This design was run with a modified .lib file in place of the original IHP SG13G2 PDK's. Gate delays, capacitances and power were changed (see the excerpt below), so these are not the results of the original IHP SG13G2. The PDK's .lef, .gds and wire RC files are unchanged.

==> src/rtl/cpu_pkg.sv <==
// Shared encodings for the multi-cycle control path: opcodes, FSM states,
// PC source selects and ALU function codes.
package cpu_pkg;

    localparam logic [3:0] OP_ADDI = 4'd8;
    localparam logic [3:0] OP_LW   = 4'd9;
    localparam logic [3:0] OP_SW   = 4'd10;
    localparam logic [3:0] OP_BEQ  = 4'd11;
    localparam logic [3:0] OP_JMP  = 4'd12;
    localparam logic [3:0] OP_NOP0 = 4'd13;
    localparam logic [3:0] OP_NOP1 = 4'd14;
    localparam logic [3:0] OP_HALT = 4'd15;

    localparam logic [3:0] ALU_ADD = 4'b0000;
    localparam logic [3:0] ALU_SUB = 4'b0001;

    typedef enum logic [2:0] {
        ST_IDLE   = 3'd0,
        ST_FETCH  = 3'd1,
        ST_DECODE = 3'd2,
        ST_EXEC   = 3'd3,
        ST_MEM    = 3'd4,
        ST_WB     = 3'd5,
        ST_HALT   = 3'd6,
        ST_ERR    = 3'd7
    } state_t;

    typedef enum logic [1:0] {
        PC_PLUS1  = 2'b00,
        PC_BRANCH = 2'b01,
        PC_JUMP   = 2'b10
    } pc_src_t;

    // R-type opcodes pass straight through as the ALU function; BEQ compares by subtraction.
    function automatic logic [3:0] alu_op_for(input logic [3:0] op);
        if (!op[3]) begin
            return op;
        end
        if (op == OP_BEQ) begin
            return ALU_SUB;
        end
        return ALU_ADD;
    endfunction

endpackage

==> src/rtl/multicycle_sequencer_mem_watchdog.sv <==
// Counts unanswered memory-request cycles; flags a timeout and latches a sticky bus error.
module mem_watchdog #(
    parameter int unsigned MEM_TIMEOUT = 15,
    parameter int unsigned CNTW        = 4
) (
    input  logic clk,
    input  logic rst,
    input  logic clear,
    input  logic busy,
    input  logic mem_ready,
    output logic timeout_c,
    output logic bus_err
);

    logic [CNTW-1:0] cnt_q;
    logic            stall;

    assign stall     = busy && !mem_ready;
    // The MEM_TIMEOUT-th stalled cycle is the last chance; ready on it still succeeds.
    assign timeout_c = stall && (cnt_q == CNTW'(MEM_TIMEOUT - 1));

    always_ff @(posedge clk) begin
        if (rst) begin
            cnt_q   <= '0;
            bus_err <= 1'b0;
        end else begin
            if (clear) begin
                cnt_q <= '0;
            end else if (stall && (cnt_q != '1)) begin
                cnt_q <= cnt_q + CNTW'(1);
            end
            if (timeout_c) begin
                bus_err <= 1'b1;
            end
        end
    end

endmodule

==> src/rtl/multicycle_sequencer.sv <==
// Multi-cycle FETCH/DECODE/EXEC/MEM/WB control FSM with a shared memory port
// and a watchdog that turns a hung access into a sticky bus error.
module multicycle_sequencer
    import cpu_pkg::*;
#(
    parameter int unsigned OPW         = 4,
    parameter int unsigned MEM_TIMEOUT = 15,
    parameter int unsigned CNTW        = 4
) (
    input  logic           clk,
    input  logic           rst,
    input  logic           run,
    input  logic [OPW-1:0] opcode,
    input  logic           zero,
    input  logic           mem_ready,
    output logic           mem_req,
    output logic           mem_we,
    output logic           mem_addr_sel,
    output logic           ir_write,
    output logic           pc_write,
    output logic [1:0]     pc_src,
    output logic [3:0]     ALU_op,
    output logic           ALU_src,
    output logic           reg_write,
    output logic           reg_dst,
    output logic           mem_reg,
    output logic           retire,
    output logic           bus_err,
    output logic [2:0]     state
);

    state_t     state_q;
    state_t     state_d;
    logic [3:0] op;
    logic       is_ls;
    logic       use_imm;
    logic       mem_busy;
    logic       wd_clear;
    logic       timeout_c;

    assign op      = 4'(opcode);
    assign is_ls   = (op == OP_LW) || (op == OP_SW);
    assign use_imm = (op == OP_ADDI) || is_ls;
    assign state   = state_q;

    assign mem_busy = (state_q == ST_FETCH) || (state_q == ST_MEM);
    assign wd_clear = ((state_d == ST_FETCH) || (state_d == ST_MEM)) && (state_d != state_q);

    mem_watchdog #(
        .MEM_TIMEOUT (MEM_TIMEOUT),
        .CNTW        (CNTW)
    ) u_watchdog (
        .clk       (clk),
        .rst       (rst),
        .clear     (wd_clear),
        .busy      (mem_busy),
        .mem_ready (mem_ready),
        .timeout_c (timeout_c),
        .bus_err   (bus_err)
    );

    always_ff @(posedge clk) begin
        if (rst) begin
            state_q <= ST_IDLE;
        end else begin
            state_q <= state_d;
        end
    end

    // Next-state and datapath strobes.
    always_comb begin
        state_d      = state_q;
        mem_req      = 1'b0;
        mem_we       = 1'b0;
        mem_addr_sel = 1'b0;
        ir_write     = 1'b0;
        pc_write     = 1'b0;
        pc_src       = PC_PLUS1;
        ALU_op       = ALU_ADD;
        ALU_src      = 1'b0;
        reg_write    = 1'b0;
        reg_dst      = 1'b0;
        mem_reg      = 1'b0;
        retire       = 1'b0;

        case (state_q)
            ST_IDLE: begin
                if (run) begin
                    state_d = ST_FETCH;
                end
            end
            ST_FETCH: begin
                mem_req = 1'b1;
                if (mem_ready) begin
                    ir_write = 1'b1;
                    pc_write = 1'b1;
                    pc_src   = PC_PLUS1;
                    state_d  = ST_DECODE;
                end else if (timeout_c) begin
                    state_d = ST_ERR;
                end
            end
            ST_DECODE: begin
                case (op)
                    OP_HALT: state_d = ST_HALT;
                    OP_JMP: begin
                        pc_write = 1'b1;
                        pc_src   = PC_JUMP;
                        retire   = 1'b1;
                    end
                    OP_NOP0, OP_NOP1: retire = 1'b1;
                    default: state_d = ST_EXEC;
                endcase
            end
            ST_EXEC: begin
                ALU_op  = alu_op_for(op);
                ALU_src = use_imm;
                if (op == OP_BEQ) begin
                    pc_write = zero;
                    pc_src   = zero ? PC_BRANCH : PC_PLUS1;
                    retire   = 1'b1;
                end else if (is_ls) begin
                    state_d = ST_MEM;
                end else begin
                    state_d = ST_WB;
                end
            end
            ST_MEM: begin
                mem_req      = 1'b1;
                mem_addr_sel = 1'b1;
                mem_we       = (op == OP_SW);
                ALU_op       = alu_op_for(op);
                ALU_src      = use_imm;
                if (mem_ready) begin
                    if (op == OP_SW) begin
                        retire = 1'b1;
                    end else begin
                        state_d = ST_WB;
                    end
                end else if (timeout_c) begin
                    state_d = ST_ERR;
                end
            end
            ST_WB: begin
                reg_write = 1'b1;
                reg_dst   = !op[3];
                mem_reg   = (op == OP_LW);
                retire    = 1'b1;
            end
            ST_HALT, ST_ERR: begin
                state_d = state_q;
            end
            default: state_d = ST_IDLE;
        endcase

        if (retire) begin
            state_d = run ? ST_FETCH : ST_IDLE;
        end

        // Reset mid-instruction must not let any strobe commit in that cycle.
        if (rst) begin
            state_d      = ST_IDLE;
            mem_req      = 1'b0;
            mem_we       = 1'b0;
            mem_addr_sel = 1'b0;
            ir_write     = 1'b0;
            pc_write     = 1'b0;
            pc_src       = PC_PLUS1;
            ALU_op       = ALU_ADD;
            ALU_src      = 1'b0;
            reg_write    = 1'b0;
            reg_dst      = 1'b0;
            mem_reg      = 1'b0;
            retire       = 1'b0;
        end
    end

endmodule
==> config.mk <==
export PLATFORM = ihp-sg13g2
export DESIGN_NAME = multicycle_sequencer
export DESIGN_NICKNAME = d
export VERILOG_FILES = /design/src/rtl/cpu_pkg.sv /design/src/rtl/multicycle_sequencer_mem_watchdog.sv /design/src/rtl/multicycle_sequencer.sv
export SDC_FILE = /design/constraint.sdc
export NUM_CORES = 1
export LEC_CHECK = 0
export BUFFER_PORTS_ARGS = -buffer_cell sg13g2_buf_2
export CORE_AREA = 18 18 81 84
export CTS_BUF_LIST = sg13g2_buf_8
export DETAILED_ROUTE_END_ITERATION = 6
export DIE_AREA = 0 0 99 102
export LIB_FILES = /design/modified/sg13g2_stdcell_typ_1p20V_25C.lib
export SLEW_MARGIN = 0
export SYNTH_ARGS = -nofsm -noshare
export SYNTH_HDL_FRONTEND = slang
export SYNTH_SLANG_ARGS = --single-unit
==> constraint.sdc <==
create_clock -name clk -period 2.6 [get_ports clk]
set_clock_uncertainty 0.05 [all_clocks]
set_input_delay 0.26 -clock clk [delete_from_list [all_inputs] [get_ports clk]]
set_output_delay 0.26 -clock clk [all_outputs]
set_load 0.02 [all_outputs]
==> ihp-sg13g2_excerpts/config.mk <==
# Excerpt of ihp-sg13g2/config.mk
# The design's config.mk overrides what is set with ?=.
export DONT_USE_CELLS += \
sg13g2_lgcp_1 \
sg13g2_sighold \
sg13g2_slgcp_1 \
sg13g2_dfrbp_2
export MIN_ROUTING_LAYER    ?= Metal2
export MAX_ROUTING_LAYER    ?= Metal5
==> ihp-sg13g2_excerpts/tech.lef <==
# Excerpt of ihp-sg13g2/lef/sg13g2_tech.lef
LAYER Metal2
  TYPE ROUTING ;
  DIRECTION VERTICAL ;
  PITCH 0.48 ;
  WIDTH 0.20 ;
END Metal2
LAYER Metal3
  TYPE ROUTING ;
  DIRECTION HORIZONTAL ;
  PITCH 0.42 ;
  WIDTH 0.20 ;
END Metal3
LAYER Metal4
  TYPE ROUTING ;
  DIRECTION VERTICAL ;
  PITCH 0.48 ;
  WIDTH 0.20 ;
END Metal4
LAYER Metal5
  TYPE ROUTING ;
  DIRECTION HORIZONTAL ;
  PITCH 0.42 ;
  WIDTH 0.20 ;
END Metal5
# Excerpt of ihp-sg13g2/lef/sg13g2_stdcell.lef
SITE CoreSite
  CLASS CORE ;
  SIZE 0.48 BY 3.78 ;
END CoreSite
==> ihp-sg13g2_excerpts/setRC.tcl <==
# Excerpt of ihp-sg13g2/setRC.tcl
# Resistance in kohm and capacitance in pF, per um of wire. Final timing uses extracted values instead.
set_layer_rc -layer Metal2 -resistance 2.53519E-03 -capacitance 1.69121E-04
set_layer_rc -layer Metal3 -resistance 1.54329E-03 -capacitance 1.82832E-04
set_layer_rc -layer Metal4 -resistance 6.31424E-04 -capacitance 1.66454E-04
set_layer_rc -layer Metal5 -resistance 6.84051E-04 -capacitance 8.57431E-05
set_wire_rc -signal -resistance 2.07259E-03 -capacitance 1.73072E-04
set_wire_rc -clock -resistance 2.48603E-03 -capacitance 1.44812E-04
==> ihp-sg13g2_excerpts/modified/cells.lib <==
/* Modified .lib (not the original IHP SG13G2 values) */
/* An excerpt, not the whole library; the values are the modified ones that the flow read. Cells:
   for some kinds of gate, the type with the most instances after synthesis of the first run. It
   also covers part of the worst setup path after layout of the first run. Some of that path's arcs
   have their delay table, with only the index points near the path's slews and loads. Where several
   tables fit an arc's edges, the slowest sets its delay; tables that set no delay on this path are
   left out. The other tables are samples, cut to their first index points. Everything else is left
   out. */
/* /design/modified/sg13g2_stdcell_typ_1p20V_25C.lib (modified) */
library (sg13g2_stdcell_typ_1p20V_25C) {
  delay_model : table_lookup;
  capacitive_load_unit (1,pf);
  leakage_power_unit : "1pW";
  time_unit : "1ns";
  voltage_unit : "1V";
  nom_voltage : 1.2;
  power_lut_template (POWER_7x7ds1) {
    variable_1 : input_transition_time;
    variable_2 : total_output_net_capacitance;
  }
  lu_table_template (TIMING_DELAY_7x7ds1) {
    variable_1 : input_net_transition;
    variable_2 : total_output_net_capacitance;
  }
  power_lut_template (passive_POWER_7x1ds1) {
    variable_1 : input_transition_time;
  }
  cell (sg13g2_a21oi_1) {
    area : 9.072;
    cell_leakage_power : 215.217;
    pin (Y) {
      direction : "output";
      function : "!((A1*A2)+B1)";
      max_capacitance : 0.3;
      internal_power () {
        related_pin : "B1";
        rise_power (POWER_7x7ds1) {
          index_1 ("0.0186, 0.0966, 0.174");
          index_2 ("0.001, 0.0234");
          values ( \
            "0.00302055, 0.00362321", \
            "0.00294049, 0.00328801", \
            "0.0031479, 0.00318491" \
          );
        }
      }
    }
    pin (A1) {
      direction : "input";
      capacitance : 0.00271253;
    }
    pin (A2) {
      direction : "input";
      capacitance : 0.00274454;
    }
    pin (B1) {
      direction : "input";
      capacitance : 0.00259046;
    }
  }
  cell (sg13g2_a221oi_1) {
    area : 14.5152;
    pin (Y) {
      direction : "output";
      function : "!((A1*A2)+(B1*B2)+C1)";
      max_capacitance : 0.3;
      timing () {
        related_pin : "A2";
        timing_sense : negative_unate;
        timing_type : combinational;
        when : "(A1 * B1 * !B2 * !C1)";
        cell_rise (TIMING_DELAY_7x7ds1) {
          index_1 ("0.0186, 0.0966, 0.174");
          index_2 ("0.001, 0.0234");
          values ( \
            "0.232497, 0.623827", \
            "0.29182, 0.685614", \
            "0.332122, 0.731515" \
          );
        }
      }
    }
    pin (A1) {
      direction : "input";
      capacitance : 0.0026699;
    }
    pin (A2) {
      direction : "input";
      capacitance : 0.00270222;
    }
    pin (B1) {
      direction : "input";
      capacitance : 0.00263208;
    }
    pin (B2) {
      direction : "input";
      capacitance : 0.00271853;
    }
    pin (C1) {
      direction : "input";
      capacitance : 0.00257031;
    }
  }
  cell (sg13g2_and2_1) {
    area : 9.072;
    cell_leakage_power : 246.322;
    pin (X) {
      direction : "output";
      function : "(A*B)";
      max_capacitance : 0.3;
      timing () {
        related_pin : "A";
        timing_sense : positive_unate;
        timing_type : combinational;
        cell_rise (TIMING_DELAY_7x7ds1) {
          index_1 ("0.0186, 0.0966, 0.174");
          index_2 ("0.001, 0.0234, 0.039");
          values ( \
            "0.116021, 0.236394, 0.312874", \
            "0.172353, 0.294429, 0.370776", \
            "0.209319, 0.332841, 0.409584" \
          );
        }
      }
    }
    pin (A) {
      direction : "input";
      capacitance : 0.0021866;
    }
    pin (B) {
      direction : "input";
      capacitance : 0.00218106;
    }
  }
  cell (sg13g2_buf_1) {
    area : 7.2576;
    pin (X) {
      direction : "output";
      function : "A";
      max_capacitance : 0.3;
      timing () {
        related_pin : "A";
        timing_sense : positive_unate;
        timing_type : combinational;
        cell_rise (TIMING_DELAY_7x7ds1) {
          index_1 ("0.0966, 0.174, 0.3294");
          index_2 ("0.001, 0.0234, 0.039");
          values ( \
            "0.153502, 0.276072, 0.356819", \
            "0.192008, 0.315941, 0.396535", \
            "0.24588, 0.375002, 0.455444" \
          );
        }
      }
    }
    pin (A) {
      direction : "input";
      capacitance : 0.00183335;
    }
  }
  cell (sg13g2_buf_2) {
    area : 9.072;
    pin (X) {
      direction : "output";
      function : "A";
      max_capacitance : 0.6;
      timing () {
        related_pin : "A";
        timing_sense : positive_unate;
        timing_type : combinational;
        cell_rise (TIMING_DELAY_7x7ds1) {
          index_1 ("0.174, 0.3294, 0.6408");
          index_2 ("0.001, 0.0468");
          values ( \
            "0.217806, 0.352294", \
            "0.282665, 0.424976", \
            "0.371733, 0.532336" \
          );
        }
      }
    }
    pin (A) {
      direction : "input";
      capacitance : 0.0021216;
    }
  }
  cell (sg13g2_buf_8) {
    area : 23.5872;
    cell_leakage_power : 1565.48;
    pin (X) {
      direction : "output";
      function : "A";
      max_capacitance : 2.4;
    }
    pin (A) {
      direction : "input";
      capacitance : 0.00693828;
    }
  }
  cell (sg13g2_dfrbpq_1) {
    area : 48.9888;
    cell_leakage_power : 1174.19;
    pin (Q) {
      direction : "output";
      function : "IQ";
      max_capacitance : 0.3;
      timing () {
        related_pin : "CLK";
        timing_sense : non_unate;
        timing_type : rising_edge;
        cell_rise (TIMING_DELAY_7x7ds1) {
          index_1 ("0.0186, 0.0966, 0.174");
          index_2 ("0.0234, 0.039");
          values ( \
            "0.319041, 0.381416", \
            "0.373971, 0.436513", \
            "0.41076, 0.473286" \
          );
        }
      }
    }
    pin (CLK) {
      direction : "input";
      capacitance : 0.00324053;
      internal_power () {
        rise_power (passive_POWER_7x1ds1) {
          index_1 ("0.0186, 0.0966, 0.174");
          values ( \
            "0.0124829, 0.0120464, 0.0120762" \
          );
        }
      }
    }
    pin (D) {
      direction : "input";
      capacitance : 0.00166096;
    }
    pin (RESET_B) {
      direction : "input";
      capacitance : 0.00595139;
    }
    ff (IQ,IQN) {
      clear : "RESET_B'";
      clocked_on : "CLK";
      next_state : "D";
    }
  }
  cell (sg13g2_inv_1) {
    area : 5.4432;
    cell_leakage_power : 98.915;
    pin (Y) {
      direction : "output";
      function : "!(A)";
      max_capacitance : 0.3;
      timing () {
        related_pin : "A";
        timing_sense : negative_unate;
        timing_type : combinational;
        cell_rise (TIMING_DELAY_7x7ds1) {
          index_1 ("0.0186, 0.0966, 0.174");
          index_2 ("0.001, 0.0234");
          values ( \
            "0.0215929, 0.0891417", \
            "0.0418251, 0.133748", \
            "0.0519323, 0.169082" \
          );
        }
      }
    }
    pin (A) {
      direction : "input";
      capacitance : 0.00232263;
    }
  }
  cell (sg13g2_mux2_1) {
    area : 18.144;
    cell_leakage_power : 440.947;
    pin (X) {
      direction : "output";
      function : "(!S*A0)+(S*A1)";
      max_capacitance : 0.3;
      timing () {
        related_pin : "A0";
        timing_sense : positive_unate;
        timing_type : combinational;
        cell_rise (TIMING_DELAY_7x7ds1) {
          index_1 ("0.0186, 0.0966, 0.174");
          index_2 ("0.001, 0.0234, 0.039");
          values ( \
            "0.120532, 0.228273, 0.295996", \
            "0.174713, 0.282962, 0.350832", \
            "0.211583, 0.321194, 0.389282" \
          );
        }
      }
    }
    pin (A0) {
      direction : "input";
      capacitance : 0.00244688;
    }
    pin (A1) {
      direction : "input";
      capacitance : 0.00253846;
    }
    pin (S) {
      direction : "input";
      capacitance : 0.00444427;
    }
  }
  cell (sg13g2_nand2_1) {
    area : 7.2576;
    cell_leakage_power : 128.368;
    pin (Y) {
      direction : "output";
      function : "!(A*B)";
      max_capacitance : 0.3;
    }
    pin (A) {
      direction : "input";
      capacitance : 0.00265506;
    }
    pin (B) {
      direction : "input";
      capacitance : 0.00273987;
    }
  }
  cell (sg13g2_nand4_1) {
    area : 10.8864;
    pin (Y) {
      direction : "output";
      function : "!(A*B*C*D)";
      max_capacitance : 0.3;
      timing () {
        related_pin : "C";
        timing_sense : negative_unate;
        timing_type : combinational;
        cell_fall (TIMING_DELAY_7x7ds1) {
          index_1 ("0.0186, 0.0966, 0.174");
          index_2 ("0.001, 0.0234");
          values ( \
            "0.134622, 0.437094", \
            "0.178228, 0.488073", \
            "0.208697, 0.532389" \
          );
        }
      }
    }
    pin (A) {
      direction : "input";
      capacitance : 0.00264135;
    }
    pin (B) {
      direction : "input";
      capacitance : 0.00276951;
    }
    pin (C) {
      direction : "input";
      capacitance : 0.00278674;
    }
    pin (D) {
      direction : "input";
      capacitance : 0.00275939;
    }
  }
  cell (sg13g2_nor2_1) {
    area : 7.2576;
    cell_leakage_power : 168.335;
    pin (Y) {
      direction : "output";
      function : "!(A+B)";
      max_capacitance : 0.3;
      internal_power () {
        related_pin : "B";
        rise_power (POWER_7x7ds1) {
          index_1 ("0.0186, 0.0966, 0.174");
          index_2 ("0.001, 0.0234, 0.039");
          values ( \
            "0.00300584, 0.00356805, 0.00357143", \
            "0.00289359, 0.00322721, 0.00327501", \
            "0.00310094, 0.00319745, 0.00322307" \
          );
        }
      }
    }
    pin (A) {
      direction : "input";
      capacitance : 0.00243254;
    }
    pin (B) {
      direction : "input";
      capacitance : 0.00233525;
    }
  }
  cell (sg13g2_nor4_1) {
    area : 10.8864;
    pin (Y) {
      direction : "output";
      function : "!(A+B+C+D)";
      max_capacitance : 0.3;
      timing () {
        related_pin : "B";
        timing_sense : negative_unate;
        timing_type : combinational;
        cell_fall (TIMING_DELAY_7x7ds1) {
          index_1 ("0.0966, 0.174");
          index_2 ("0.001, 0.0234");
          values ( \
            "0.0861219, 0.179156", \
            "0.112885, 0.229782" \
          );
        }
      }
    }
    pin (A) {
      direction : "input";
      capacitance : 0.0023894;
    }
    pin (B) {
      direction : "input";
      capacitance : 0.0024024;
    }
    pin (C) {
      direction : "input";
      capacitance : 0.00237786;
    }
    pin (D) {
      direction : "input";
      capacitance : 0.00226607;
    }
  }
  cell (sg13g2_o21ai_1) {
    area : 9.072;
    cell_leakage_power : 183.628;
    pin (Y) {
      direction : "output";
      function : "!((A1+A2)*B1)";
      max_capacitance : 0.3;
      timing () {
        related_pin : "A1";
        timing_sense : negative_unate;
        timing_type : combinational;
        cell_rise (TIMING_DELAY_7x7ds1) {
          index_1 ("0.0186, 0.0966");
          index_2 ("0.001, 0.0234");
          values ( \
            "0.0935781, 0.313078", \
            "0.133488, 0.358445" \
          );
        }
      }
    }
    pin (A1) {
      direction : "input";
      capacitance : 0.00262981;
    }
    pin (A2) {
      direction : "input";
      capacitance : 0.00260567;
    }
    pin (B1) {
      direction : "input";
      capacitance : 0.00250351;
    }
  }
  cell (sg13g2_or4_2) {
    area : 16.3296;
    cell_leakage_power : 241.521;
    pin (X) {
      direction : "output";
      function : "(A+B+C+D)";
      max_capacitance : 0.6;
      timing () {
        related_pin : "A";
        timing_sense : positive_unate;
        timing_type : combinational;
        cell_rise (TIMING_DELAY_7x7ds1) {
          index_1 ("0.0966, 0.174");
          index_2 ("0.001, 0.0468");
          values ( \
            "0.155105, 0.250703", \
            "0.196733, 0.294601" \
          );
        }
      }
    }
    pin (A) {
      direction : "input";
      capacitance : 0.00220841;
    }
    pin (B) {
      direction : "input";
      capacitance : 0.00214581;
    }
    pin (C) {
      direction : "input";
      capacitance : 0.00211861;
    }
    pin (D) {
      direction : "input";
      capacitance : 0.00204513;
    }
  }
  cell (sg13g2_tiehi) {
    area : 7.2576;
    cell_leakage_power : 117.874;
    pin (L_HI) {
      direction : "output";
      function : "1";
    }
  }
  cell (sg13g2_xnor2_1) {
    area : 14.5152;
    cell_leakage_power : 266.831;
    pin (Y) {
      direction : "output";
      function : "!(A^B)";
      max_capacitance : 0.3;
      timing () {
        related_pin : "A";
        timing_sense : non_unate;
        timing_type : combinational;
        cell_rise (TIMING_DELAY_7x7ds1) {
          index_1 ("0.0186, 0.0966");
          index_2 ("0.001, 0.0234");
          values ( \
            "0.0777864, 0.266573", \
            "0.117171, 0.312574" \
          );
        }
      }
    }
    pin (A) {
      direction : "input";
      capacitance : 0.00618397;
    }
    pin (B) {
      direction : "input";
      capacitance : 0.00559714;
    }
  }
}
Results with the modified .lib:
# == Word level (Yosys, flattened, before mapping) ==
# Cells that the tools add are included.
# totals
output_inout_bits,20
register_bits,8
input_bits,9
# op_classes
n_mux,59
addsub,1
reduce_logical,15
eq_ne,18
# op_table
operator,n
$eq 4x4->1 const B,9
$mux 1,36
$mux 4,7
$mux 3,8
$pmux 3 s5,1
$eq 3x3->1 const B,3
$pmux 4 s2,1
$eq 3x1->1 const B,2
$eq 3x2->1 const B,2
$pmux 3 s2,1
$reduce_or 2->1,3
$add 4x1->4 const B,1
$logic_and 1x1->1,4
$logic_or 1x1->1,4
$mux 2,2
$ne 4x4->1 const B,1
$pmux 1 s4,1
$pmux 2 s2,1
$logic_not 3->1,1
$ne 3x3->1,1
$pmux 1 s3,1
$reduce_or 3->1,1
$logic_not 1->1,2

# == Longest topological paths before layout ==
# Gate-level depths: netlist of the first run.
# logic_depth
word_depth,13
mapped_depth,7
mapped_depth_nobuf,6

# == Hierarchy ==
# From an unflattened synthesis of the first run, not the netlist that was laid out.
# unflattened
hier_cells,117
hier_area_um2,1460.6
# by_module_without_submodules
module,instances,seq_area_each_um2,area_per_inst_um2,cells_per_inst
multicycle_sequencer,1,147.0,996.1,87
mem_watchdog,1,244.9,464.5,30

# == Worst setup path before layout of the first run ==
# OpenSTA, ideal clock, no wires.
# synth_timing
path_type,register -> register
from,reg state_q[2] (netlist: state[2])
to,reg u_watchdog.cnt_q[0]
required_time_ns,2.332
setup_ns,0.218
stages_incl_launch_ff,8
n_path_buf,1
slack_ns,0.324
t_arrival_ns,2.008
path_cell_list,dfrbpq_1 > buf_8 > nand2b_1 > or4_2 > nand4_1 > a21o_1 > a221oi_1 > nor4_1
# synth_via
elab_chain_len,13
# synth_lines
element,line_no,text
"start, declared",multicycle_sequencer.sv:32,state_t state_q;
"start signal, assigned",multicycle_sequencer.sv:66,state_q <= state_d;
$eq 3x1->1 / $eq 3x3->1 (equally long branches),"multicycle_sequencer.sv:46, multicycle_sequencer.sv:86",
$logic_or 1x1->1,multicycle_sequencer.sv:46,assign mem_busy = (state_q == ST_FETCH) || (state_q == ST_MEM);
$logic_and 1x1->1,multicycle_sequencer_mem_watchdog.sv:18,assign stall = busy && !mem_ready;
$logic_and 1x1->1,multicycle_sequencer_mem_watchdog.sv:20,assign timeout_c = stall && (cnt_q == CNTW'(MEM_TIMEOUT - 1));
$mux 3,"multicycle_sequencer.sv:99, multicycle_sequencer.sv:140",
"$mux 3, on equally long branches","multicycle_sequencer.sv:134, multicycle_sequencer.sv:94",
$pmux 3 s5,multicycle_sequencer.sv:86,case (state_q)
$mux 3,multicycle_sequencer.sv:156,if (retire) begin
$mux 3,multicycle_sequencer.sv:161,if (rst) begin
$eq 3x1->1 / $eq 3x3->1 (equally long branches),multicycle_sequencer.sv:47,assign wd_clear = ((state_d == ST_FETCH) || (state_d == ST_MEM)) && (state_d != state_q);
$logic_or 1x1->1,multicycle_sequencer.sv:47,
$logic_and 1x1->1,multicycle_sequencer.sv:47,
$reduce_or 2->1 (no line),n/a,
"end signal, assigned",multicycle_sequencer_mem_watchdog.sv:30,cnt_q <= cnt_q + CNTW'(1);
"end, declared",multicycle_sequencer_mem_watchdog.sv:15,logic [CNTW-1:0] cnt_q;
# Several ways; a longest one is shown, not always the timed one.
# A chain may end at the register's enable or synchronous reset.

# == Worst setup path in the final report of the first run ==
# layout_timing
from,reg state_q[0] (netlist: state[0])
to,reg u_watchdog.cnt_q[3]
# The elaborated chain is that of the path after synthesis.

# == Use of the excerpt's cells after synthesis of the first run ==
# synth_cell_usage
cell_type,n,total_area_um2
nor2_1,21,152.4
dfrbpq_1,8,391.9
inv_1,8,43.5
nor4_1,7,76.2
a21oi_1,7,63.5
and2_1,6,54.4
nand2_1,6,43.5
nand4_1,4,43.5
a221oi_1,3,43.5
o21ai_1,3,27.2
buf_8,2,47.2
mux2_1,2,36.3
or4_2,2,32.7
buf_2,2,18.1
xnor2_1,1,14.5
buf_1,1,7.3
tiehi,1,7.3
types not in the excerpt (16),37,391.9
total,121,1495.1

# == Cell delays on the worst setup path of the routed design of the first run ==
# Extracted parasitics: loads include the wires, and delays are computed at the effective capacitance, not at the whole load.
# layout_launch
path_type,register -> register
launch_clock_arrival_ns,0.2384
# layout_path_arcs
cell_type,pins,edge_in_out,input_wire_delay_ns,input_slew_ns,fanout,output_load_pF,arc_delay_ns
dfrbpq_1,CLK to Q,rise to rise,0.0000,0.0433,7,0.0271,0.3509
buf_1,A to X,rise to rise,0.0004,0.1665,4,0.0176,0.2800
or4_2,A to X,rise to rise,0.0001,0.1505,2,0.0099,0.2030
nand4_1,C to Y,rise to fall,0.0001,0.0498,3,0.0098,0.2724
a21o_1,B1 to X,fall to fall,0.0001,0.2573,2,0.0076,0.3622
a221oi_1,A2 to Y,fall to rise,0.0001,0.0880,1,0.0040,0.3381
buf_2,A to X,rise to rise,0.0000,0.2465,4,0.0170,0.2962
nor4_1,B to Y,rise to fall,0.0003,0.0968,1,0.0032,0.0955
# layout_capture
t_arrival_ns,2.4379
required_time_ns,2.5947
slack_ns,0.1568

Results with the modified .lib:
==> results.md, run 1 <==
- Inserted Clock Buffers: 3
- Sequential area share after synthesis: 26.2%
- Synthesized instance count: 121
- Post-Syn Area: 0.00150 mm²
- Peak VDD IR: 2.21 mV
- Die area: 0.0101 mm²
- End of the worst hold path: state[0]
- Area share of the largest cell type after synthesis: 26.2%
- Top post-synthesis cells by area: dfrbpq_1, nor2_1, nor4_1, a21oi_1, nor2b_1
- Worst-path clk slew: 0.04 ns
- Synth Register Bits: 8
- P_int: 0.324 mW
- DRT iter0 DRCs: 64
- Compound-cell area share of the yosys netlist: 11.5%
- Reg2reg start: state[0]
- Pwr/cell area: 216 mW/mm²
- Area post-placement: 0.00178 mm²
- Lkg Pwr: 282 nW
- Fin crit period: 2.44 ns
- # Max-Cap Violations: 0
- CTS Sinks: 8
- Final Slew Violations: 0
- Initial antenna violation count: 0
- Sw Ratio: 20.0%
- Critical Path AT: 2.44 ns
- Final hold viol count: 0
- ANT nets after route: 0
- Reg-to-reg slack, setup: 0.16 ns
- Via density: 5.70
- H-tree Lvls: 1
- XOR/XNOR share of the synthesized area: 1.94%
- Worst EP required: 2.59 ns
- All-Layer GR Usage: 4.84%
- Count leader, synth: nor2_1
- Clock insertion delay at the later pin of the skew report: 0.24 ns
- Share of layout cells above drive strength 1: 23.6%
- # rows: 17
- Synth area leader: dfrbpq_1
- WP depth: 7
- Mean Syn Cell Area: 12.4 µm²
- Hold_sp: run
- Final net count: 176
- Simple-gate portion of the synthesized area: 48.2%
- N_diodes: 0
- Worst R2R Path Depth: 7
- Period utilisation layout: 94.0%
- Crit end category: register
- Outcome: finished, final reports clean
- Count of cell types in the netlist: 33
- Fin util: 46.7%
- Slowest CP cell: a21o_1
- HP Class: primary input to register
- Post-route cell area: 0.00187 mm²
- Layout Cells excl Fill: 165
- Net switching power: 0.0811 mW
- First-pass GRT wire length: 5480 µm
- Final WS setup: 0.157 ns
- Routed wire length: 3340 µm
- Grt total ovfl: 0
- Max transition margin: 84.4%
- Crit-path cells: buf_1, or4_2, nand4_1, a21o_1, a221oi_1, buf_2, nor4_1
- Tapcell Cnt: 0
- Worst-Margin Slew: 0.391 ns
- CTS Hold Buffers Added: 0
- Setup CP Type: register to register
- Area grow syn2layout: 25.4%
- Seq pwr share: 49.5%
- CP Launch Type: register
- Post-synth top cells: nor2_1, dfrbpq_1, inv_1
- DRC violations left: 0
- Wirelength per Cell: 20.2 µm
- Clock Path Buffers: 2
- Die width: 99 µm
- Detailed Place HPWL: 2820 µm
- CP top delay family: compound AO/OA/AOI/OAI gates
- Worst r2r dst: u_watchdog.cnt_q[3]
- Root buf cell: buf_8
- Syn. warnings: 1
- Clk network pwr share: 28.8%
- Port Buffer Count: 27
- DR pass1 iterations: 4
- Mux contribution to synthesized area: 2.43%
- # IOs: 29
- Largest family of logic cells by synthesized area: simple AND/OR/NAND/NOR gates
- Pre-CTS setup slack: 0.0868 ns
- FMAX: 0.409 GHz
- Core ar.: 0.00401 mm²
- Gpl congestion: 0.461
- TritonCTS clock tree: built
- Placed Instances: 159
- Largest stage delay, worst path: 0.36 ns
- Pins over their fanout limit: 0
- # setup viols final: 0
- Via count: 940
- Vias in the first global route: 927
- Comb pwr share: 21.7%
- Crit Path Max Fanout: 7
- Buf/Inv on CP: 2
- Post-synth top flop: dfrbpq_1
- Starting Density: 37.3%
- Hold depth: 3
- Die height: 102 µm
- Largest net degree at the start of global routing: 9
## timing repair
| item | CTS | global route |
|---|---|---|
| resized for setup | 0 | 2 |
| setup endpoints to repair | 0 | 4 |
| hold endpoints to repair | 0 | 0 |
| setup buffers | 0 | 3 |
## cell type report
cell class	count	area, µm²
fillers	263	2140
multi-input cells	97	958
flip-flops and latches	8	394
repair buffers	40	343
clock buffers	3	70.8
tie cells	9	65.3
inverters	8	43.5
## state kept, by name, summed over array words and instances (netlist names)
| register | cells |
|---|---|
| state | 3 |
| u_watchdog.bus_err | 1 |
| u_watchdog.cnt_q | 4 |
## through the flow
stage | power [mW] | hold WS (ns) | setup TNS (ns)
4_1_cts | 0.400 | 0.393 | 0
6_report | 0.405 | 0.402 | 0
3_3_place_gp | 0.284 | 0.388 | 0
2_1_floorplan | 0.261 | 0.394 | 0
3_5_place_dp | 0.284 | 0.414 | 0
5_1_grt | 0.423 | 0.479 | -0.240
## layout by cell type, fill, tap and decap left out, types with 6 or more instances in the layout
cell and count:
nor4_1 7, dfrbpq_1 7, buf_2 29, buf_1 11, tiehi 8, nor2_1 21
nor2b_1 7, inv_1 8, a21oi_1 7, and2_1 6, nand2_1 6
## worst min-delay path: cells and delay by family
family                 cells  cell delay [ns]
AO/OA/AOI/OAI              1             0.15
buffers and inverters      1             0.11
AND/OR/NAND/NOR            1             0.09
## layer usage
| metal | vias to the layer above | routed length (µm) | track usage [%] |
|---|---|---|---|
| Metal3 | 17 | 1460 | 7.36 |
| Metal4 | 0 | 71 | 0 |
| Metal5 | - | 0 | 0 |
| Metal1 | 507 | - | - |
| Metal2 | 416 | 1810 | 12.5 |
## worst max path at each step
stage	startpoint	to	slack (ns)
6_report	state[0]	u_watchdog.cnt_q[3]	0.16
2_1_floorplan	state[2]	u_watchdog.cnt_q[0]	0.32
3_3_place_gp	state[1]	u_watchdog.cnt_q[2]	0.10
3_5_place_dp	opcode[0]	u_watchdog.cnt_q[3]	0.09
4_1_cts	state[1]	u_watchdog.cnt_q[1]	0.09
5_1_grt	state[0]	u_watchdog.cnt_q[1]	-0.07
## power groups by stage
stage	logic, mW	clock network (mW)	registers, mW
after floorplan	0.0573	0	0.203
after global placement	0.0807	0	0.203
after detailed placement	0.0810	0	0.203
after CTS	0.0815	0.119	0.200
after global routing	0.0969	0.125	0.202
final	0.0878	0.117	0.201
## kinds of logic after synthesis
kind of cell | count (synthesis)
mux | 2
xor+xnor | 2
flops | 8
other cells | 2
simple gates | 77
compound gates | 16
buf+inv | 14
No activity file was read; power rests on OpenSTA's default activity.
==> run 2: changes to the inputs <==
Settings changed: REMOVE_ABC_BUFFERS set to 1.
Results with the modified .lib:
==> run 2 against run 1 <==
Sequential power hardly changed. Global-route usage is 0.29 points higher. Combinational power is 9.7% higher. Non-clock buffer count is 1 higher.
==> results.md, run 2 (synthesized netlist as in run 1, its figures left out) <==
- # setup viols final: 0 (unchanged)
- FMAX: 0.398 GHz (-2.7%)
- Die area: 0.0101 mm² (unchanged)
- Final Slew Violations: 0 (unchanged)
- Period utilisation layout: 96.6% (+2.6 points)
- Starting Density: 37.3% (unchanged)
- Inserted Clock Buffers: 3 (unchanged)
- Vias in the first global route: 922 (-0.54%)
- First-pass GRT wire length: 5720 µm (+4.5%)
- Port Buffer Count: 27 (unchanged)
- # IOs: 29 (unchanged)
- End of the worst hold path: u_watchdog.bus_err
- CTS Sinks: 8 (unchanged)
- Via count: 970 (+3.2%)
- Number of flip-flops in the largest register: 4 (unchanged)
- Reg2reg start: state[1]
- Hold depth: 2 (-1)
- Fin crit period: 2.51 ns (+0.0684 ns)
- Crit end category: register
- All-Layer GR Usage: 5.13% (+0.29 points)
- Final hold viol count: 0 (unchanged)
- DRT iter0 DRCs: 116 (+81%)
- Initial antenna violation count: 0 (unchanged)
- Max transition margin: 81.7% (-2.7 points)
- Grt total ovfl: 0 (unchanged)
- Reg-to-reg slack, setup: 0.09 ns (-0.07 ns)
- ANT nets after route: 0 (unchanged)
- TritonCTS clock tree: built
- Routed wire length: 3650 µm (+9.4%)
- # rows: 17 (unchanged)
- Worst R2R Path Depth: 7 (unchanged)
- Hold_sp: u_watchdog.bus_err
- DRC violations left: 0 (unchanged)
- Biggest register: u_watchdog.cnt_q
- Placed Instances: 159 (unchanged)
- Via density: 5.84 (+2.6%)
- Die width: 99 µm (unchanged)
- HP Class: register to register
- Pre-CTS setup slack: 0.128 ns (+0.0416 ns)
- Clock insertion delay at the later pin of the skew report: 0.24 ns (about the same)
- Wirelength per Cell: 22.0 µm (+8.7%)
- Worst r2r dst: u_watchdog.cnt_q[3]
- # Max-Cap Violations: 0 (unchanged)
- Peak VDD IR: 0.792 mV (-64%)
- Pwr/cell area: 214 mW/mm² (-0.85%)
- Share of layout cells above drive strength 1: 25.3% (+1.7 points)
- Critical Path AT: 2.49 ns (+0.05 ns)
- Core ar.: 0.00401 mm² (unchanged)
- Die height: 102 µm (unchanged)
- Clock Path Buffers: 2 (unchanged)
- Lkg Pwr: 273 nW (-3.3%)
- Pins over their fanout limit: 0 (unchanged)
- Outcome: finished, final reports clean
- Most frequent cells in the layout: buf_2, nor2_1, buf_1
- Tapcell Cnt: 0 (unchanged)
- Filler cells: 269 (+2.3%)
- Largest net degree at the start of global routing: 9 (unchanged)
- Area grow syn2layout: 30.1%
- H-tree Lvls: 1 (unchanged)
- Root buf cell: buf_8
- CP Launch Type: register
- N_diodes: 0 (unchanged)
- Worst EP required: 2.58 ns (about the same)
- Setup CP Type: register to register
- Crit Path Max Fanout: 8 (+1)
- Layout Cells excl Fill: 166 (+0.61%)
- Most common cell after layout, fill and taps aside: buf_2
- Worst-path clk slew: 0.04 ns (about the same)
- Final WS setup: 0.0884 ns (-0.0684 ns)
- DR pass1 iterations: 4 (unchanged)
- Worst-Margin Slew: 0.458 ns (+0.0669 ns)
- Final net count: 177 (+0.57%)
- Gpl congestion: 0.560 (+21%)
- Detailed Place HPWL: 3010 µm (+6.6%)
[run 2: cell types whose count changed in the layout (fill, tap and decap cells not counted), sizes merged]
| cell | before | now |
|---|---|---|
| buf | 43 | 44 |
[run 2: how the worst max path moves through the flow]
stage,startpoint,to,slack (ns),cells after the start
after global placement,state[1],u_watchdog.cnt_q[0],0.17,7
after floorplan,state[2],u_watchdog.cnt_q[0],0.36,6
after global routing,state[1],u_watchdog.cnt_q[3],-0.08,7
final,state[1],u_watchdog.cnt_q[3],0.09,7
after CTS,state[2],u_watchdog.cnt_q[2],0.11,7
after detailed placement,state[1],u_watchdog.cnt_q[2],0.13,7
[run 2: where the power goes]
part | switching (mW) | internal, mW | total, mW
sequential | 0.00658 | 0.196 | 0.203
combinational | 0.0455 | 0.0507 | 0.0963
clock | 0.0323 | 0.0852 | 0.118
total | 0.0844 | 0.332 | 0.417
[run 2: critical path, stage by stage, from the launching register on]
cell and delay, ns:
dfrbpq_1 0.32, buf_8 0.22, nand2b_1 0.12, or4_2 0.17, nand4_1 0.32, a21o_1 0.40
a221oi_1 0.52, nor4_1 0.18
[run 2: per-stage QoR]
| step | total power [mW] | TNS (ns) | hold slack (ns) | util, % | instance area, µm² |
|---|---|---|---|---|---|
| 2_1_floorplan | 0.255 | 0 | 0.292 | - | 1460 |
| 3_3_place_gp | 0.284 | 0 | 0.389 | 44.3 | 1780 |
| 3_5_place_dp | 0.285 | 0 | 0.390 | 44.3 | 1780 |
| 4_1_cts | 0.402 | 0 | 0.407 | 46.1 | 1850 |
| 5_1_grt | 0.434 | -0.206 | 0.454 | 48.5 | 1950 |
| 6_report | 0.417 | 0 | 0.407 | 48.5 | 1950 |
[run 2: cell type report]
type	count	area (µm²)	share of cell area (%)
Sequential cell	8	396	20.3
Tie cell	9	65.3	3.36
Multi-Input combinational cell	97	958	49.3
Clock buffer	3	70.8	3.64
Inverter	8	43.5	2.24
Timing Repair Buffer	41	412	21.2
[run 2: repair_timing]
action / CTS / global route
setup buffers: 0 / 4
resized for setup: 0 / 10
setup endpoints to repair: 0 / 4
hold buffers: 0 / 0
[run 2: routing by layer]
metal / part of all wire [%] / global-route usage (%) / wire [µm]
Metal2: 56 / 13.6 / 2050
Metal4: 3.4 / 0 / 125
Metal3: 41 / 7.54 / 1480
Metal5: 0 / 0 / 0
==> run 3: changes to the inputs <==
Settings changed: MAX_ROUTING_LAYER set to Metal4, SLEW_MARGIN 0 to 5.
Results with the modified .lib:
==> run 3 against run 2 <==
Flip-flop and latch count unchanged. Largest power group unchanged. Highest routed layer unchanged. Sequential share of layout area unchanged. Via count down 1.0%. Register-to-register slack got worse by 0.05 ns. Clock-buffer cell count unchanged. Clock power hardly changed. Critical path type unchanged.
==> results.md, run 3 (synthesized netlist as in run 1, its figures left out) <==
- Die width: 99 µm (unchanged)
- Crit-path cells: buf_8, nand2b_1, or4_2, nand4_1, a21o_1, a221oi_1, nor4_1
- N_diodes: 0 (unchanged)
- First-pass GRT wire length: 5740 µm (+0.24%)
- Via count: 960 (-1.0%)
- DRC violations left: 0 (unchanged)
- Largest net degree at the start of global routing: 9 (unchanged)
- Layout Cells excl Fill: 166 (unchanged)
- Routed length on Metal4: 95 µm (-24%)
- Initial antenna violation count: 0 (unchanged)
- Critical Path AT: 2.54 ns (+0.05 ns)
- All-Layer GR Usage: 7.07% (+1.9 points)
- Gpl congestion: 0.701 (+25%)
- Setup TNS: 0 ns (unchanged)
- Slowest CP cell: a221oi_1
- # setup viols final: 0 (unchanged)
- HP Class: register to register
- Fin crit period: 2.56 ns (+0.0475 ns)
- Pins over their fanout limit: 0 (unchanged)
- Via density: 5.78 (-1.0%)
- ANT nets after route: 0 (unchanged)
- Biggest register: u_watchdog.cnt_q
- Starting Density: 37.3% (unchanged)
- Most frequent cells in the layout: buf_2, nor2_1, buf_1
- # Max-Cap Violations: 0 (unchanged)
- Routed wire length: 3670 µm (+0.55%)
- Worst-path clk slew: 0.04 ns (about the same)
- Crit end category: register
- Wirelength per Cell: 22.1 µm (+0.55%)
- # IOs: 29 (unchanged)
- Peak VDD IR: 0.794 mV (+0.31%)
- Final WS setup: 0.0409 ns (-0.0475 ns)
- Final hold viol count: 0 (unchanged)
- Pre-CTS setup slack: 0.128 ns (unchanged)
- Worst EP required: 2.58 ns (about the same)
- Fin util: 48.5% (unchanged)
- Root buf cell: buf_8
- Hold depth: 2 (unchanged)
- Filler cells: 269 (unchanged)
- TritonCTS clock tree: built
- FMAX: 0.391 GHz (-1.9%)
- Max transition margin: 81.2% (-0.52 points)
- Area post-placement: 0.00178 mm² (unchanged)
- Lkg Pwr: 273 nW (unchanged)
- Clock insertion delay at the later pin of the skew report: 0.24 ns (about the same)
- DR pass1 iterations: 4 (unchanged)
- CTS Sinks: 8 (unchanged)
- DRT iter0 DRCs: 106 (-8.6%)
- Detailed Place HPWL: 3010 µm (unchanged)
- Hold WS: 0.405 ns (-0.00160 ns)
- Core ar.: 0.00401 mm² (unchanged)
- Vias in the first global route: 928 (+0.65%)
- Worst-Margin Slew: 0.471 ns (+0.0130 ns)
- Buf/Inv on CP: 1 (unchanged)
- # rows: 17 (unchanged)
- Metal3 wire length: 1490 µm (+0.27%)
- Largest stage delay, worst path: 0.53 ns (about the same)
- Wire length on Metal2: 2090 µm (+2.2%)
- Post-route cell area: 0.00195 mm² (unchanged)
- CP top delay family: compound AO/OA/AOI/OAI gates
- Grt total ovfl: 0 (unchanged)
- Share of layout cells above drive strength 1: 25.3% (unchanged)
- Tapcell Cnt: 0 (unchanged)
- Port Buffer Count: 27 (unchanged)
- Placed Instances: 159 (unchanged)
- Reg-to-reg slack, setup: 0.04 ns (-0.05 ns)
- Die height: 102 µm (unchanged)
- Clock Path Buffers: 2 (unchanged)
- Worst R2R Path Depth: 7 (unchanged)
- CP Launch Type: register
- WP depth: 7 (unchanged)
- Total power: 0.417 mW (about the same)
- Final net count: 177 (unchanged)
- Setup CP Type: register to register
- Crit Path Max Fanout: 8 (unchanged)
- Area grow syn2layout: 30.1% (unchanged)
- Final Slew Violations: 0 (unchanged)
- Period utilisation layout: 98.4% (+1.8 points)
- Number of flip-flops in the largest register: 4 (unchanged)
- Outcome: finished, final reports clean
- Die area: 0.0101 mm² (unchanged)
- Inserted Clock Buffers: 3 (unchanged)
- Pwr/cell area: 214 mW/mm² (about the same)
- H-tree Lvls: 1 (unchanged)
- Most common cell after layout, fill and taps aside: buf_2
## run 3: metal layers
layer	track usage [%]	part of all wire (%)
Metal2	13.5	57
Metal3	7.54	40
Metal4	0	2.6
Metal5	-	0
## run 3: repair_timing
action,4_1_cts,5_1_grt
resized for setup,0,10
setup endpoints to repair,0,4
hold buffers,0,0
setup buffers,0,4
## run 3: final cells by class
| type | instances | area (µm²) | share of cell area, % |
|---|---|---|---|
| multi-input cells | 97 | 958 | 49.3 |
| repair buffers | 41 | 412 | 21.2 |
| flip-flops and latches | 8 | 396 | 20.3 |
| clock buffers | 3 | 70.8 | 3.64 |
| tie cells | 9 | 65.3 | 3.36 |
| inverters | 8 | 43.5 | 2.24 |
## run 3: worst min-delay path: stages, from the launching register on
cell      delay [ns]
dfrbpq_1        0.26
a21oi_1         0.09
nor2_1          0.06
## run 3: power breakdown
group,internal (mW),switching [mW]
clock,0.0852,0.0321
combinational,0.0507,0.0457
sequential,0.196,0.00674
total,0.332,0.0845
## run 3: path summary, 6_finish.rpt
path | to | startpoint
setup / recovery | u_watchdog.cnt_q[3] | state[1]
hold / removal | u_watchdog.bus_err | u_watchdog.bus_err
setup reg to reg | u_watchdog.cnt_q[3] | state[1]
hold reg to reg | u_watchdog.bus_err | u_watchdog.bus_err
